**config.mk**
```make
export PLATFORM = asap7
export DESIGN_NAME = seletor_varredura_flat
export DESIGN_NICKNAME = d
export VERILOG_FILES = /design/src/rtl/seletor_varredura_if.sv /design/src/rtl/seletor_varredura.sv /design/src/flat_wrapper.sv
export SDC_FILE = /design/constraint.sdc
export NUM_CORES = 1
export LEC_CHECK = 0
export BUFFER_PORTS_ARGS = -buffer_cell BUFx2_ASAP7_75t_R
export CAP_MARGIN = 20
export CORE_MARGIN = 1
export CORE_UTILIZATION = 58
export CORNER = TC
export CTS_CLUSTER_SIZE = 24
export DETAILED_ROUTE_END_ITERATION = 8
export PLACE_DENSITY = 0.84
export SYNTH_ARGS = -nofsm -noshare
export SYNTH_HDL_FRONTEND = slang
export SYNTH_SLANG_ARGS = --single-unit
```
**constraint.sdc**
```tcl
# times in ps, capacitances in fF
create_clock -name clk -period 490 [get_ports clk]
set_input_delay 73.5 -clock clk [delete_from_list [all_inputs] [get_ports clk]]
set_output_delay 73.5 -clock clk [all_outputs]
set_load 10 [all_outputs]
```
**src/rtl/seletor_varredura_if.sv**
```systemverilog
// Control/status bundle between the scan controller and the seletor_varredura
// sequencer that drives the downstream 2-to-4 decoder.
interface seletor_varredura_if;
    logic       start;
    logic       stop;
    logic       continuous;
    logic [3:0] mask;
    logic [1:0] a1;
    logic       en;
    logic       busy;
    logic       done;

    modport master (
        output start, stop, continuous, mask,
        input  a1, en, busy, done
    );

    modport slave (
        input  start, stop, continuous, mask,
        output a1, en, busy, done
    );
endinterface

```
**src/rtl/seletor_varredura.sv**
```systemverilog
// Scan sequencer: walks the enabled decoder lines in order, holding en high for
// DIV cycles per slot with a one-cycle blanking gap between slots.
module seletor_varredura #(
    parameter int DIV = 4
) (
    input  logic                 clk,
    input  logic                 rst_n,
    seletor_varredura_if.slave   bus
);

    localparam int CW = (DIV > 1) ? $clog2(DIV) : 1;
    localparam logic [CW-1:0] LAST = CW'(DIV - 1);

    typedef enum logic [1:0] {
        IDLE,
        SHOW,
        BLANK
    } state_t;

    state_t          r_state;
    logic [CW-1:0]   r_cnt;
    logic [1:0]      r_a1;
    logic            r_en;
    logic            r_busy;
    logic            r_done;

    logic [1:0]      w_first;
    logic            w_firstValid;
    logic [1:0]      w_next;
    logic            w_nextValid;

    // Lowest set mask bit overall, and lowest set bit above the current slot.
    always_comb begin
        w_first      = 2'd0;
        w_firstValid = 1'b0;
        w_next       = 2'd0;
        w_nextValid  = 1'b0;
        for (int i = 3; i >= 0; i--) begin
            if (bus.mask[i]) begin
                w_first      = 2'(i);
                w_firstValid = 1'b1;
                if (i > int'(r_a1)) begin
                    w_next      = 2'(i);
                    w_nextValid = 1'b1;
                end
            end
        end
    end

    always_ff @(posedge clk or negedge rst_n) begin
        if (!rst_n) begin
            r_state <= IDLE;
            r_cnt   <= '0;
            r_a1    <= 2'd0;
            r_en    <= 1'b0;
            r_busy  <= 1'b0;
            r_done  <= 1'b0;
        end else begin
            r_done <= 1'b0;
            case (r_state)
                IDLE: begin
                    r_en   <= 1'b0;
                    r_busy <= 1'b0;
                    if (bus.start && !bus.stop && w_firstValid) begin
                        r_a1    <= w_first;
                        r_cnt   <= '0;
                        r_en    <= 1'b1;
                        r_busy  <= 1'b1;
                        r_state <= SHOW;
                    end
                end
                SHOW: begin
                    if (bus.stop) begin
                        r_en    <= 1'b0;
                        r_busy  <= 1'b0;
                        r_done  <= 1'b1;
                        r_state <= IDLE;
                    end else if (r_cnt == LAST) begin
                        // Select only moves on the edge that drops en.
                        if (w_nextValid) begin
                            r_a1    <= w_next;
                            r_en    <= 1'b0;
                            r_state <= BLANK;
                        end else if (bus.continuous && w_firstValid) begin
                            r_a1    <= w_first;
                            r_en    <= 1'b0;
                            r_state <= BLANK;
                        end else begin
                            r_en    <= 1'b0;
                            r_busy  <= 1'b0;
                            r_done  <= 1'b1;
                            r_state <= IDLE;
                        end
                    end else begin
                        r_cnt <= r_cnt + 1'b1;
                    end
                end
                BLANK: begin
                    if (bus.stop) begin
                        r_en    <= 1'b0;
                        r_busy  <= 1'b0;
                        r_done  <= 1'b1;
                        r_state <= IDLE;
                    end else begin
                        r_cnt   <= '0;
                        r_en    <= 1'b1;
                        r_state <= SHOW;
                    end
                end
                default: begin
                    r_en    <= 1'b0;
                    r_busy  <= 1'b0;
                    r_state <= IDLE;
                end
            endcase
        end
    end

    assign bus.a1   = r_a1;
    assign bus.en   = r_en;
    assign bus.busy = r_busy;
    assign bus.done = r_done;

endmodule

```
**src/flat_wrapper.sv**
```systemverilog
// flat-port wrapper written by rule: the top's interface ports become plain ports
module seletor_varredura_flat 
#(
    parameter int DIV = 4
)
  (clk, rst_n, bus_start, bus_stop, bus_continuous, bus_mask, bus_a1, bus_en, bus_busy, bus_done);
  seletor_varredura_if bus_i ();
  input  logic clk;
  input  logic rst_n;
  input wire logic [$bits(bus_i.start)-1:0] bus_start;
  input wire logic [$bits(bus_i.stop)-1:0] bus_stop;
  input wire logic [$bits(bus_i.continuous)-1:0] bus_continuous;
  input wire logic [$bits(bus_i.mask)-1:0] bus_mask;
  output wire logic [$bits(bus_i.a1)-1:0] bus_a1;
  output wire logic [$bits(bus_i.en)-1:0] bus_en;
  output wire logic [$bits(bus_i.busy)-1:0] bus_busy;
  output wire logic [$bits(bus_i.done)-1:0] bus_done;
  assign bus_i.start = bus_start;
  assign bus_i.stop = bus_stop;
  assign bus_i.continuous = bus_continuous;
  assign bus_i.mask = bus_mask;
  assign bus_a1 = bus_i.a1;
  assign bus_en = bus_i.en;
  assign bus_busy = bus_i.busy;
  assign bus_done = bus_i.done;
  seletor_varredura #(.DIV(DIV)) u_core (.clk(clk), .rst_n(rst_n), .bus(bus_i));
endmodule
```
==> results, run 1 <==
- The wire-length estimate of the detail-placed layout is 129 um.
- Walking the worst path, the cells encountered are INVx1 > BUFx2.
- The mean instance size in the synthesized netlist is 0.1240 um^2.
- The worst register-to-register path ends at u_core.bus.a1[0].
- After detailed placement, the total cell area comes to 11.02 um^2.
- Detailed routing inserted a total of 737 vias.
- In this run the remaining antenna-violating nets after routing total 0.
- Counting every instance in the synthesized netlist gives 75.
- The cell at the root of the clock tree is BUFx2_ASAP7_75t_R.
- The total count of max-transition violations in the final report is 0.
- Setup violations remaining at the end of the flow were counted as 0.
- In the final layout, the share of cells above drive strength 1 is 0.3125.
- On the critical path, the stage with the largest delay is an instance of DFFASRHQNx1_ASAP7_75t_R.
- The flow ran to the end, and the final reports show no timing, DRC or antenna violations.
- The routed length on M4 is 18 um.
- STA puts the critical path data arrival time at 181 ps.
- Buffers placed on the I/O ports in this run total 13.
- The final estimated routing congestion in global placement is 0.5102.
- Setup repair after global routing left no endpoint under its margin.
- The summed area of non-filler cells in the final layout is 11.31 um^2.
- For this design the static power due to leakage is 0.007107 uW.
- After synthesis the netlist holds a flip-flop and latch count of 9.
- The initialized floorplan defines 14 standard-cell rows.
- For this run, the number of Yosys warnings is 1.
- The number of violations of the max-capacitance limit is 0.
- Among cell families on the critical path, the largest total delay comes from flip-flops.
- The worst hold path belongs to the class input port to async pin.
- The total M3 wirelength after detailed routing is 74 um.
- Among all flip-flop cells after synthesis, the most frequent one is DFFASRHQNx1_ASAP7_75t_R.
- STA classifies the critical path startpoint as a flip-flop.
- The clock network latency to the later pin of the worst-skew pair is 38 ps.
- The average detailed-routed wire length per instance is 1.266 um.
- The total wire length is 157 um.
- The worst path required time is 417 ps.
- The layout net count is 106.
- The highest layer touched by signal routing is M5.
- After clock tree synthesis, the clock-pin slew on the worst setup and hold paths is 17 ps.
- The number of violations reported at the end of detailed-routing iteration 0 is 11.
- The portion of synthesized cell area occupied by the leading cell type is 0.3668.
- The total DRC errors in the routed layout is 0.
- In the global route stage, overall resource usage came out at 0.06183.
- Across the routed clock network, the largest skew measured is 2.392 ps.
- Measured against its own limit, the worst slew margin works out to 0.7676.
- The floorplan step defined a die boundary enclosing 36.05 um^2.
- The area of the core is 14.90 um^2.
- After synthesis, the netlist uses 25 different library cells.
- IR analysis of the VDD net gives a maximum drop of 2.296 mV.
- The clock net sink count is 9.
- Gates resized during post-CTS repair numbered 0.
- Sorting the synthesized cells by area gives the leading types as DFFASRHQNx1_ASAP7_75t_R (37%), AO21x1_ASAP7_75t_R (8.5%), OA21x2_ASAP7_75t_R (7.7%), INVx1_ASAP7_75t_R (6.6%), AND3x1_ASAP7_75t_R (3.8%).
- The number of fill cells is 104.
- The smallest clock period supported by the final layout is computed as 254.8 ps.
- The worst register-to-register path has a depth of 5.
- Summed over all layers, the global routing overflow is 0.
- The type of the worst setup path is flip-flop to output pin.
- 0 antenna diodes ended up in the layout.
- The post-route M2 wirelength is 58 um.
- The startpoint of the worst-slack reg-to-reg timing path is u_core.r_state[0].
- The initial standard-cell utilization of the core is 0.6243.
- The capturing element type of the critical path is an output pin.
- In this run the horizontal extent of the chip is 6.004 um.
- The share of the Yosys chip area taken by registers is 0.3668.
- In this run the cell area of the synthesized design comes to 9.302 um^2.
- Together, buffers and inverters on the worst path number 2.
- CTS built an H-tree with a depth of 1.
- Entering global routing, the biggest net connects 10 pins.
- Counting flops with an async set or reset pin after synthesis yields a share of 1.000.
- The layout overhead on the synthesized area is 21.63%.
- In this run, CTS created clock tree buffers numbering 3.
- In the post-synthesis netlist, the cell with the most instances is INVx1_ASAP7_75t_R.
- The die is 6.004 um tall.
- The achievable clock frequency is 3925 MHz.
- The hold violation count in the final report is 0.
- For this run, the detailed router's first-pass iteration total came to 3.
- After routing, the total negative slack on setup checks comes to 0 ps.
- Summed over all instances, the cell type with the most area after synthesis is DFFASRHQNx1_ASAP7_75t_R.
- Counting instances in the post-synthesis netlist gives the leading cell types as INVx1_ASAP7_75t_R (14), AO21x1_ASAP7_75t_R (9), DFFASRHQNx1_ASAP7_75t_R (9).
- The I/O pin count is 14.
- No sink is reached through more buffers than the 2 on the longest clock path.
- The number of global-route vias before repair is 712.
- The largest single stage delay on the critical path is 86 ps.
- The hold-fix buffer count after cts is 0.
- The setup slack of the worst register-to-register path is 240 ps.
- For the pin with the worst max-slew slack, the measured transition is 74.36 ps.
- The share of the cycle needed by the critical path after routing is 0.5200.
- In this run the post-CTS setup repair buffer count came out at 0.
- The first global-routing pass estimated 285 um of wire.
- Dividing total power by cell area gives a power density of 8940 nW/um^2.
- Along the worst path, the maximum fanout reaches 8.
- In the routed layout, each cell is associated on average with a via count of 5.944.
- The TritonCTS clock tree is built.
==> worst reg2reg max path: cells and delay by family, from the launching register on <==
| family | cells | stage delay (ps) |
|---|---|---|
| AOI/OAI and AO/OA | 2 | 28 |
| and+or+nand+nor | 2 | 82 |
| buffers and inverters | 1 | 37 |
| DFF | 1 | 82 |
==> area by class of cell <==
cell class                      instances  area (um^2)  share of cell area
Tap cell                               28       0.8165             0.07216
Timing Repair Buffer                   13       0.9477             0.08376
Tie cell                                9       0.3937             0.03479
Clock buffer                            4       0.2916             0.02577
Sequential cell                         9        3.412              0.3015
Inverter                               14       0.6124             0.05412
Multi-Input combinational cell         47        4.841              0.4278
==> worst max path at each step <==
stage	start	end	slack, ps	depth (start not counted)
finish	u_core.bus.a1[0]	bus_a1[0]	235	2
global route	u_core.bus.a1[0]	bus_a1[0]	227	2
CTS	u_core.bus.a1[0]	bus_a1[0]	235	2
detailed placement	bus_stop	u_core.bus.a1[0]	212	6
global placement	bus_stop	u_core.bus.a1[0]	213	6
floorplan	bus_stop	u_core.bus.a1[0]	235	6
==> state kept, by name, summed over array words and instances, names as in the netlist <==
name,cells
u_core.bus.done,1
u_core.bus.a1,2
u_core.bus.en,1
u_core.r_cnt,2
u_core.r_state,2
u_core.bus.busy,1
==> layout by cell type (no fill, tap or decap) <==
cell / n
OR3x1_ASAP7_75t_R: 1
AO21x1_ASAP7_75t_R: 9
AOI21x1_ASAP7_75t_R: 1
OAI21x1_ASAP7_75t_R: 3
AO221x2_ASAP7_75t_R: 1
AOI22x1_ASAP7_75t_R: 2
AO21x2_ASAP7_75t_R: 1
NAND2x1_ASAP7_75t_R: 1
TIEHIx1_ASAP7_75t_R: 9
OR2x2_ASAP7_75t_R: 1
AO32x1_ASAP7_75t_R: 3
AOI211x1_ASAP7_75t_R: 1
INVx1_ASAP7_75t_R: 14
NOR2x1_ASAP7_75t_R: 3
AND2x2_ASAP7_75t_R: 3
AND5x1_ASAP7_75t_R: 1
BUFx2_ASAP7_75t_R: 17
OA21x2_ASAP7_75t_R: 7
AND4x1_ASAP7_75t_R: 1
AND3x1_ASAP7_75t_R: 4
OR4x1_ASAP7_75t_R: 3
DFFASRHQNx1_ASAP7_75t_R: 9
AO22x1_ASAP7_75t_R: 1
==> stage by stage <==
stage	instances	hold slack (ps)	worst slack, ps	util	total power, uW
3_3_place_gp	120	64.83	212.9	0.7397	85.77
6_report	124	31.32	235.2	0.7593	101.1
5_1_grt	124	29.95	227.3	0.7593	105.3
3_5_place_dp	120	64.24	212.3	0.7397	86.62
2_1_floorplan	83	52.34	235.3	-	79.21
4_1_cts	124	31.79	235.5	0.7593	101.3
==> report_power, final <==
part | switching, uW | leakage (uW) | internal (uW) | total, uW
Clock | 6.96 | 0.000273 | 8.24 | 15.2
Sequential | 10.2 | 0.00145 | 26.4 | 36.6
Combinational | 29.6 | 0.00538 | 19.7 | 49.3
Total | 46.8 | 0.00711 | 54.4 | 101
==> kinds of logic (layout without fill, tap and decap cells) <==
kind of cell / count (synthesis) / in the layout / synth area share
buffers and inverters: 18 / 31 / 0.1082
AND/OR/NAND/NOR: 18 / 18 / 0.1787
other: 1 / 9 / 0.004702
AO/OA/AOI/OAI: 29 / 29 / 0.3417
flip-flops: 9 / 9 / 0.3668
==> layer usage <==
metal  vias to the layer above  GRT usage
M1                         295          -
M2                         394     0.1365
M3                          42     0.1170
M4                           6    0.02413
M5                           0    0.02605
M6                           0          0
M7                           -          0
(Power assumes the default switching activity.)
==> inputs of run 2 (changes only) <==
CORE_UTILIZATION = 53   (was 58)
PLACE_DENSITY = 0.78   (was 0.84)
clock period = 250 ps   (was 490 ps; I/O delays follow)
==> run 2 against run 1 <==
Total power increased by 100%; design area is 4.3% higher; combinational power rose by 120%; worst setup slack lost 210 ps; register-to-register slack got worse by 220 ps; sequential power is 86% higher; routed wire length rose by 5.7%; critical path depth up 3; via count is 1.9% higher; cell count grew 5.6%; critical path type is now flip-flop to flip-flop; largest power group unchanged.
==> results, run 2 (synthesis results as in run 1) <==
- The worst setup path is of the flip-flop to flip-flop kind.
- Clock latency on the worst-skew pair, taken at its later pin, is 38 ps.
- The cell count after placement is 126.
- Global routing finished with a remaining overflow of 0.
- Setup repair after global routing left no endpoint under its margin.
- The number of cells traversed by the worst register-to-register path is 5.
- Final hold analysis gives a worst-case slack of 10.43 ps.
- The share of the cycle needed by the critical path after routing is 0.9041.
- For the finished layout, the period the worst path requires is 226.0 ps.
- The top cell types in the final layout, fill and taps aside, are BUFx2_ASAP7_75t_R (18), INVx1_ASAP7_75t_R (14), AO21x1_ASAP7_75t_R (9), DFFASRHQNx1_ASAP7_75t_R (9), TIEHIx1_ASAP7_75t_R (9).
- The total count of max-transition violations in the final report was 0.
- The final non-filler cell total is 131.
- The routed length on M4 is 15 um.
- The share of total power dissipated in sequential elements is 0.332.
- The number of gates resized after CTS was 0.
- The clock net sink count is 9.
- In the final layout, flip-flops and latches occupy 3.412 um^2.
- The number of global-route vias before repair is 695.
- The number of gates on the worst path with buffers counted is 5.
- The post-route M2 wirelength is 64 um.
- The number of violations of the max-capacitance limit is 0.
- Once the clock tree was built, the setup fixing pass inserted 0 buffers.
- The number of violations reported at the end of detailed-routing iteration 0 is 5.
- On the worst path, the slowest cell contributes a delay of 76 ps.
- The total M3 wirelength after detailed routing is 77 um.
- For this block, the via count after detailed routing is 751.
- The leading cell type in the layout, fill and taps excluded is BUFx2_ASAP7_75t_R.
- The utilization of the core after routing is 0.7004.
- The hold violation count in the final report came to 0.
- The total DRC errors in the routed layout is 0.
- The logic gate share of total power is 0.523.
- The clock power share is 0.145.
- Clock-pin slew was measured on the worst setup and hold paths at 17 ps.
- The worst setup skew after layout is 2.206 ps.
- The kind of cell adding the most delay to the critical path is simple AND/OR/NAND/NOR gates.
- Across the VDD grid, the largest voltage drop is 4.449 mV.
- The total of endpoints with negative setup slack in the final report is 0.
- The floorplan die area is 38.30 um^2.
- STA classifies the critical path startpoint as a flip-flop.
- The TritonCTS clock tree is built.
- The worst path required time is 267 ps.
- In the final layout, the multi-input gates occupy 4.841 um^2.
- Routability-driven placement finished with a final weighted congestion of 0.5092.
- The layout overhead on the synthesized area is 26.80%.
- The worst setup path is captured at a flip-flop.
- The width of the die is 6.189 um.
- The share of total power consumed by net switching is 0.4562.
- The internal power of the cells totals 111.3 uW.
- The I/O pin count is 14.
- The headroom to the max-slew limit is 0.7773.
- The die height is 6.189 um.
- The arrival time at the worst endpoint is 243 ps.
- After legalization and detailed placement, the total HPWL measured 140.1 um.
- The tightest min-delay check is of the input port to async pin type.
- The critical path contains buffers and inverters numbering 0 combined.
- The average detailed-routed wire length per instance is 1.267 um.
- Across every metal layer, demand over resource in global routing totals 0.05943.
- For this configuration, the core starts out at a cell density of 0.5524.
- The core region is 16.84 um^2.
- 0 antenna diodes ended up in the layout.
- The static leakage power is 0.007711 uW.
- Of the cells placed in the final design, the portion with a size suffix greater than 1 is 0.3465.
- The critical path goes through NOR2x1 > AND3x1 > AOI21x1 > OR4x1 > OAI21x1.
- The net count of the finished layout is 111.
- Timing would allow up to 4424 MHz.
- The CTS buffer count is 3.
- The row count is 15.
- The flow ran to the end, and the final reports show no timing, DRC or antenna violations.
- The remaining number of nets flagged by the antenna check after routing is 0.
- For this run, the detailed router's first-pass iteration total came to 2.
- For this design the total switching power over the nets is 93.38 uW.
- The routed design has 166 um of wire.
- In this run the number of H-tree levels came out at 1.
- The largest buffer count on any clock path is 2.
- CTS placed an instance of BUFx2_ASAP7_75t_R at the clock tree root.
- The number of port buffers is 13.
- In this run the power density over the cells is 17350 nW/um^2.
- The first global-routing pass estimated 275 um of wire.
- Counting the fill cells in the layout gives 111.
- The library cell contributing the largest single delay on the critical path is DFFASRHQNx1_ASAP7_75t_R.
- Along the worst path, the maximum fanout reaches 5.
- Entering global routing, the biggest net connects 10 pins.
- The sum of negative setup slack is 0 ps.
- In the routed layout, each cell is associated on average with a via count of 5.733.
- The hold-fix buffer count after cts is 1.
- The pin slew with the least headroom to its limit is 71.28 ps.
==> run 2: cell types whose count changed in the layout (fill, tap and decap cells not counted), sizes merged <==
cell and change:
BUF +5
==> run 2: per-layer routing <==
| layer | share of wire | GRT usage | vias to the layer above |
|---|---|---|---|
| M1 | - | - | 305 |
| M2 | 0.39 | 0.1352 | 397 |
| M3 | 0.46 | 0.1062 | 41 |
| M4 | 0.090 | 0.01756 | 8 |
| M5 | 0.048 | 0.03601 | 0 |
| M6 | 0 | 0 | 0 |
| M7 | 0 | 0 | - |
==> run 2: final cells by class <==
type	count	share of cell area
inverters	14	0.05192
flip-flops and latches	9	0.2892
tie cells	9	0.03337
multi-input cells	47	0.4104
well taps	30	0.07417
clock buffers	4	0.02472
repair buffers	18	0.1162
==> run 2: worst reg2reg max path: stages, from the launching register on <==
cell                     delay, ps
DFFASRHQNx1_ASAP7_75t_R         76
NOR2x1_ASAP7_75t_R              24
AND3x1_ASAP7_75t_R              36
AOI21x1_ASAP7_75t_R             18
OR4x1_ASAP7_75t_R               42
OAI21x1_ASAP7_75t_R              9
==> run 2: per-stage QoR <==
stage               area (um^2)  setup slack, ps  total power [uW]
floorplan                 9.652            24.11             155.2
global placement          11.43            18.40             174.4
detailed placement        11.43            15.48             175.5
CTS                       11.80            23.27             204.9
global route              11.80            17.13             211.4
finish                    11.80            23.97             204.7
==> run 2: power groups by stage <==
| stage | Sequential, uW | Clock (uW) | Combinational [uW] |
|---|---|---|---|
| detailed placement | 68.6 | 0 | 107 |
| floorplan | 64.5 | 0 | 90.8 |
| finish | 68.0 | 29.6 | 107 |
| global placement | 68.4 | 0 | 106 |
| global route | 69.2 | 30.9 | 111 |
| CTS | 67.8 | 29.7 | 107 |
==> run 2: final timing paths <==
path | slack [ps] | startpoint | to
min in group clk | 30 | bus_mask[2] | u_core.bus.a1[1]
max in group asynchronous | 225 | rst_n | u_core.bus.a1[1]
min reg2reg | 65 | u_core.r_cnt[1] | u_core.r_cnt[1]
max reg2reg | 24 | u_core.r_cnt[0] | u_core.bus.a1[0]
max | 24 | u_core.r_cnt[0] | u_core.bus.a1[0]
min | 10 | rst_n | u_core.r_cnt[0]
==> inputs of run 3 (changes only) <==
ABC_AREA = 1   (was not set)
CORE_UTILIZATION = 54   (was 53)
==> run 3 against run 2 <==
Worst hold slack worse by 1.8 ps; critical path depth up 3; synthesized area rose by 10%; register-to-register slack lost 13 ps; core utilization increased by 3.0 points; flip-flop and latch count unchanged; synthesized cell count is 13% higher; critical endpoint is now u_core.bus.a1[1]; largest power group unchanged; highest routed layer unchanged.
==> results, run 3 <==
- Each instance of the synthesized netlist takes up on average 0.1204 um^2.
- The die height is 6.353 um.
- The row count is 15.
- The global-route usage over all layers is 0.05471.
- Of the synthesized area, sequential elements account for 0.3333.
- The clock-pin transition on the worst setup and hold timing paths is 19 ps.
- Along the worst path, the maximum fanout reaches 5.
- Across all register-to-register paths, the minimum setup slack is 11 ps.
- The flip-flop cell with the highest count after synthesis is DFFASRHQNx1_ASAP7_75t_R.
- The power density normalized to cell area is 18430 nW/um^2.
- Routability-driven placement finished with a final weighted congestion of 0.4888.
- For this block, the initial DRC count from the detailed router was 0.
- The startpoint identified for the worst register-to-register timing path is u_core.r_state[0].
- On the worst path, the slowest cell contributes a delay of 74 ps.
- The routed length on M4 is 10 um.
- The number of global-route vias before repair is 704.
- The critical path is of the flip-flop to flip-flop type.
- Leaving out fill and tap cells, the most frequent cell in the layout is BUFx2_ASAP7_75t_R.
- For the worst setup path, the data arrival time is 260 ps.
- The library cell contributing the largest single delay on the critical path is DFFASRHQNx1_ASAP7_75t_R.
- Clock latency on the worst-skew pair, taken at its later pin, is 39 ps.
- The hold violation count in the final report is 0.
- The layout overhead on the synthesized area is 24.79%.
- Setup repair after global routing left no endpoint under its margin.
- The average detailed-routed wire length per instance is 1.177 um.
- The cell area that synthesis handed to floorplanning was 10.24 um^2.
- Of the post-synthesis cell area, the dominant cell type holds 0.3333.
- The area of the core is 17.50 um^2.
- The worst path required time is 270 ps.
- The die is 6.353 um wide.
- Measured on the finished design, the core utilization comes to 0.7300.
- The number of iterations in the first detailed-routing pass is 1.
- For this block, wires on M2 add up to 71 um.
- The total count of max-transition violations in the final report came to 0.
- Across the routed clock network, the largest skew measured is 2.987 ps.
- The cell sitting at the root of the clock tree is a BUFx2_ASAP7_75t_R.
- For this run the aggregate overflow at the end of global routing stands at 0.
- The TritonCTS clock tree is built.
- In the final layout, the share of cells above drive strength 1 is 0.2793.
- The first global-routing pass estimated 288 um of wire.
- Counting distinct cell types in the post-synthesis netlist gives 23.
- At the pin with the least slew margin, the transition time is 51.91 ps.
- Once detailed placement completed, the half-perimeter wirelength came to 140.7 um.
- The number of fill cells is 102.
- Headroom to the max-slew limit came out at 0.8378.
- The critical path goes through INVx3 > NAND2x2 > INVx1 > NAND2x1 > AOI21x1 > OAI21x1 > NOR2x1 > NOR2x1.
- The tightest min-delay check is of the input port to async pin type.
- The achievable clock frequency is 4179 MHz.
- The async set or reset register ratio after synthesis is 1.000.
- The sum of negative setup slack is 0 ps.
- Synthesis handed over a netlist of 85 instances.
- The I/O pin count is 14.
- For this run, the number of Yosys warnings is 1.
- The overall via count from detail_route is 774.
- The largest net degree at the start of global routing is 10.
- The capturing element type of the critical path is a flip-flop.
- The finished cells cover 12.77 um^2.
- After layout, the minimum clock period comes to 239.3 ps.
- At the end of the flow, the number of nets in the layout was 121.
- STA classifies the critical path startpoint as a flip-flop.
- The number of clock buffers added by TritonCTS is 3.
- The routed design uses 78 um of M3 wire.
- The clock net sink count is 9.
- The worst-case IR drop observed on VDD is 4.378 mV.
- The analysis attributes to cell leakage a power of 0.008176 uW.
- The total number of H-tree levels is 1.
- In the finished design, the share of the clock period the worst path needs comes to 0.9572.
- By area the synthesized netlist is led by DFFASRHQNx1_ASAP7_75t_R (33%), NOR2x1_ASAP7_75t_R (12%), NAND2x1_ASAP7_75t_R (9.4%), AOI21x1_ASAP7_75t_R (6.8%), INVx1_ASAP7_75t_R (6.4%).
- The worst register-to-register path ends at u_core.bus.a1[1].
- The number of antenna cells inserted is 0.
- In this run the remaining antenna-violating nets after routing total 0.
- Ranked by instance count, the synthesized netlist is headed by INVx1_ASAP7_75t_R (15), NOR2x1_ASAP7_75t_R (14), NAND2x1_ASAP7_75t_R (11).
- The total power after layout is 235.3 uW.
- The library cell occupying the most area in the post-synthesis netlist is DFFASRHQNx1_ASAP7_75t_R.
- The floorplan die area is 40.36 um^2.
- The largest buffer count on any clock path is 2.
- For this configuration, the core starts out at a cell density of 0.5850.
- In the layout the commonest cells are BUFx2_ASAP7_75t_R (18), INVx1_ASAP7_75t_R (15), NOR2x1_ASAP7_75t_R (14), NAND2x1_ASAP7_75t_R (11).
- The run finished with clean final reports.
- Once placement finished, the instance area stood at 12.41 um^2.
- The leading cell type by number of instances after synthesis is INVx1_ASAP7_75t_R.
- Setup violations remaining at the end of the flow were counted as 0.
- The total wire length is 166 um.
- The total DRC errors in the routed layout is 0.
- The post-cts resize count is 0.
- The worst register-to-register path has a depth of 8.
- The detailed-route vias per instance is 5.489.
- The synthesized design contains 9 register bits.
- Max-cap violations in this run came to 0.
- The number of port buffers is 13.
- Counting stages on the worst path, the most repeated cell is NOR2x1_ASAP7_75t_R.
==> run 3: changes by cell type after synthesis, moves of 2 or more <==
cell,before,now
OAI21x1_ASAP7_75t_R,3,5
AO21x1_ASAP7_75t_R,9,2
NAND2x2_ASAP7_75t_R,0,2
AOI21x1_ASAP7_75t_R,1,6
NOR2x1_ASAP7_75t_R,3,14
BUFx3_ASAP7_75t_R,2,0
AO32x1_ASAP7_75t_R,3,0
OR4x1_ASAP7_75t_R,3,1
NOR3x1_ASAP7_75t_R,0,2
OA21x2_ASAP7_75t_R,7,1
NAND2x1_ASAP7_75t_R,1,11
==> run 3: logic make-up (layout without fill, tap and decap cells) <==
family | Yosys count | count (layout) | synth area share
AND/OR/NAND/NOR | 41 | 41 | 0.4003
buffers and inverters | 18 | 36 | 0.08547
AO/OA/AOI/OAI | 16 | 16 | 0.1766
flip-flops | 9 | 9 | 0.3333
other | 1 | 9 | 0.004274
==> run 3: area by class of cell <==
class                   instances  area [um^2]  share of cell area
tie cells                       9       0.3937             0.03082
multi-input cells              57        5.905              0.4623
flip-flops and latches          9        3.412              0.2671
clock buffers                   4       0.2916             0.02283
well taps                      30       0.8748             0.06849
inverters                      18       0.8748             0.06849
repair buffers                 14        1.021             0.07991
==> run 3: timing repair <==
| action | in CTS | in global routing |
|---|---|---|
| endpoints found under the hold margin | 9 | 0 |
| hold buffers | 1 | 0 |
| setup buffers | 0 | 0 |
==> run 3: worst max-delay path, delay by kind of cell, from the launching register on <==
family / cells / cell delay (ps)
compound gates: 2 / 35
flops: 1 / 74
simple gates: 4 / 73
buf+inv: 2 / 37
==> run 3: worst max path at each step <==
| stage | to | start | cells past startpoint |
|---|---|---|---|
| floorplan | u_core.r_cnt[0] | u_core.r_state[1] | 8 |
| detailed placement | u_core.r_cnt[0] | u_core.r_state[1] | 8 |
| global placement | u_core.r_cnt[0] | u_core.r_state[1] | 8 |
| global route | u_core.bus.a1[1] | u_core.r_state[0] | 8 |
| CTS | u_core.r_cnt[0] | u_core.r_state[1] | 8 |
| finish | u_core.bus.a1[1] | u_core.r_state[0] | 8 |
==> run 3: power breakdown <==
| part | total (uW) | leakage (uW) | switching [uW] | internal, uW |
|---|---|---|---|---|
| clock network | 30.8 | 0.000273 | 14.7 | 16.2 |
| logic | 134 | 0.00641 | 91.2 | 42.6 |
| registers | 70.7 | 0.00149 | 14.3 | 56.4 |
==> run 3: per-stage QoR <==
stage	hold WS, ps	worst slack, ps	cells
final	8.656	10.69	141
after global routing	7.624	2.892	141
after CTS	9.372	12.67	141
after detailed placement	39.16	15.50	136
after global placement	38.67	16.44	136
after floorplan	16.34	24.38	93
==> run 3: per-layer routing <==
| metal | vias to the layer above | part of all wire | GRT usage |
|---|---|---|---|
| M7 | - | 0 | 0 |
| M6 | 0 | 0 | 0 |
| M5 | 0 | 0.036 | 0.02213 |
| M4 | 12 | 0.060 | 0.02165 |
| M3 | 39 | 0.47 | 0.1056 |
| M2 | 418 | 0.43 | 0.1190 |
| M1 | 305 | - | - |
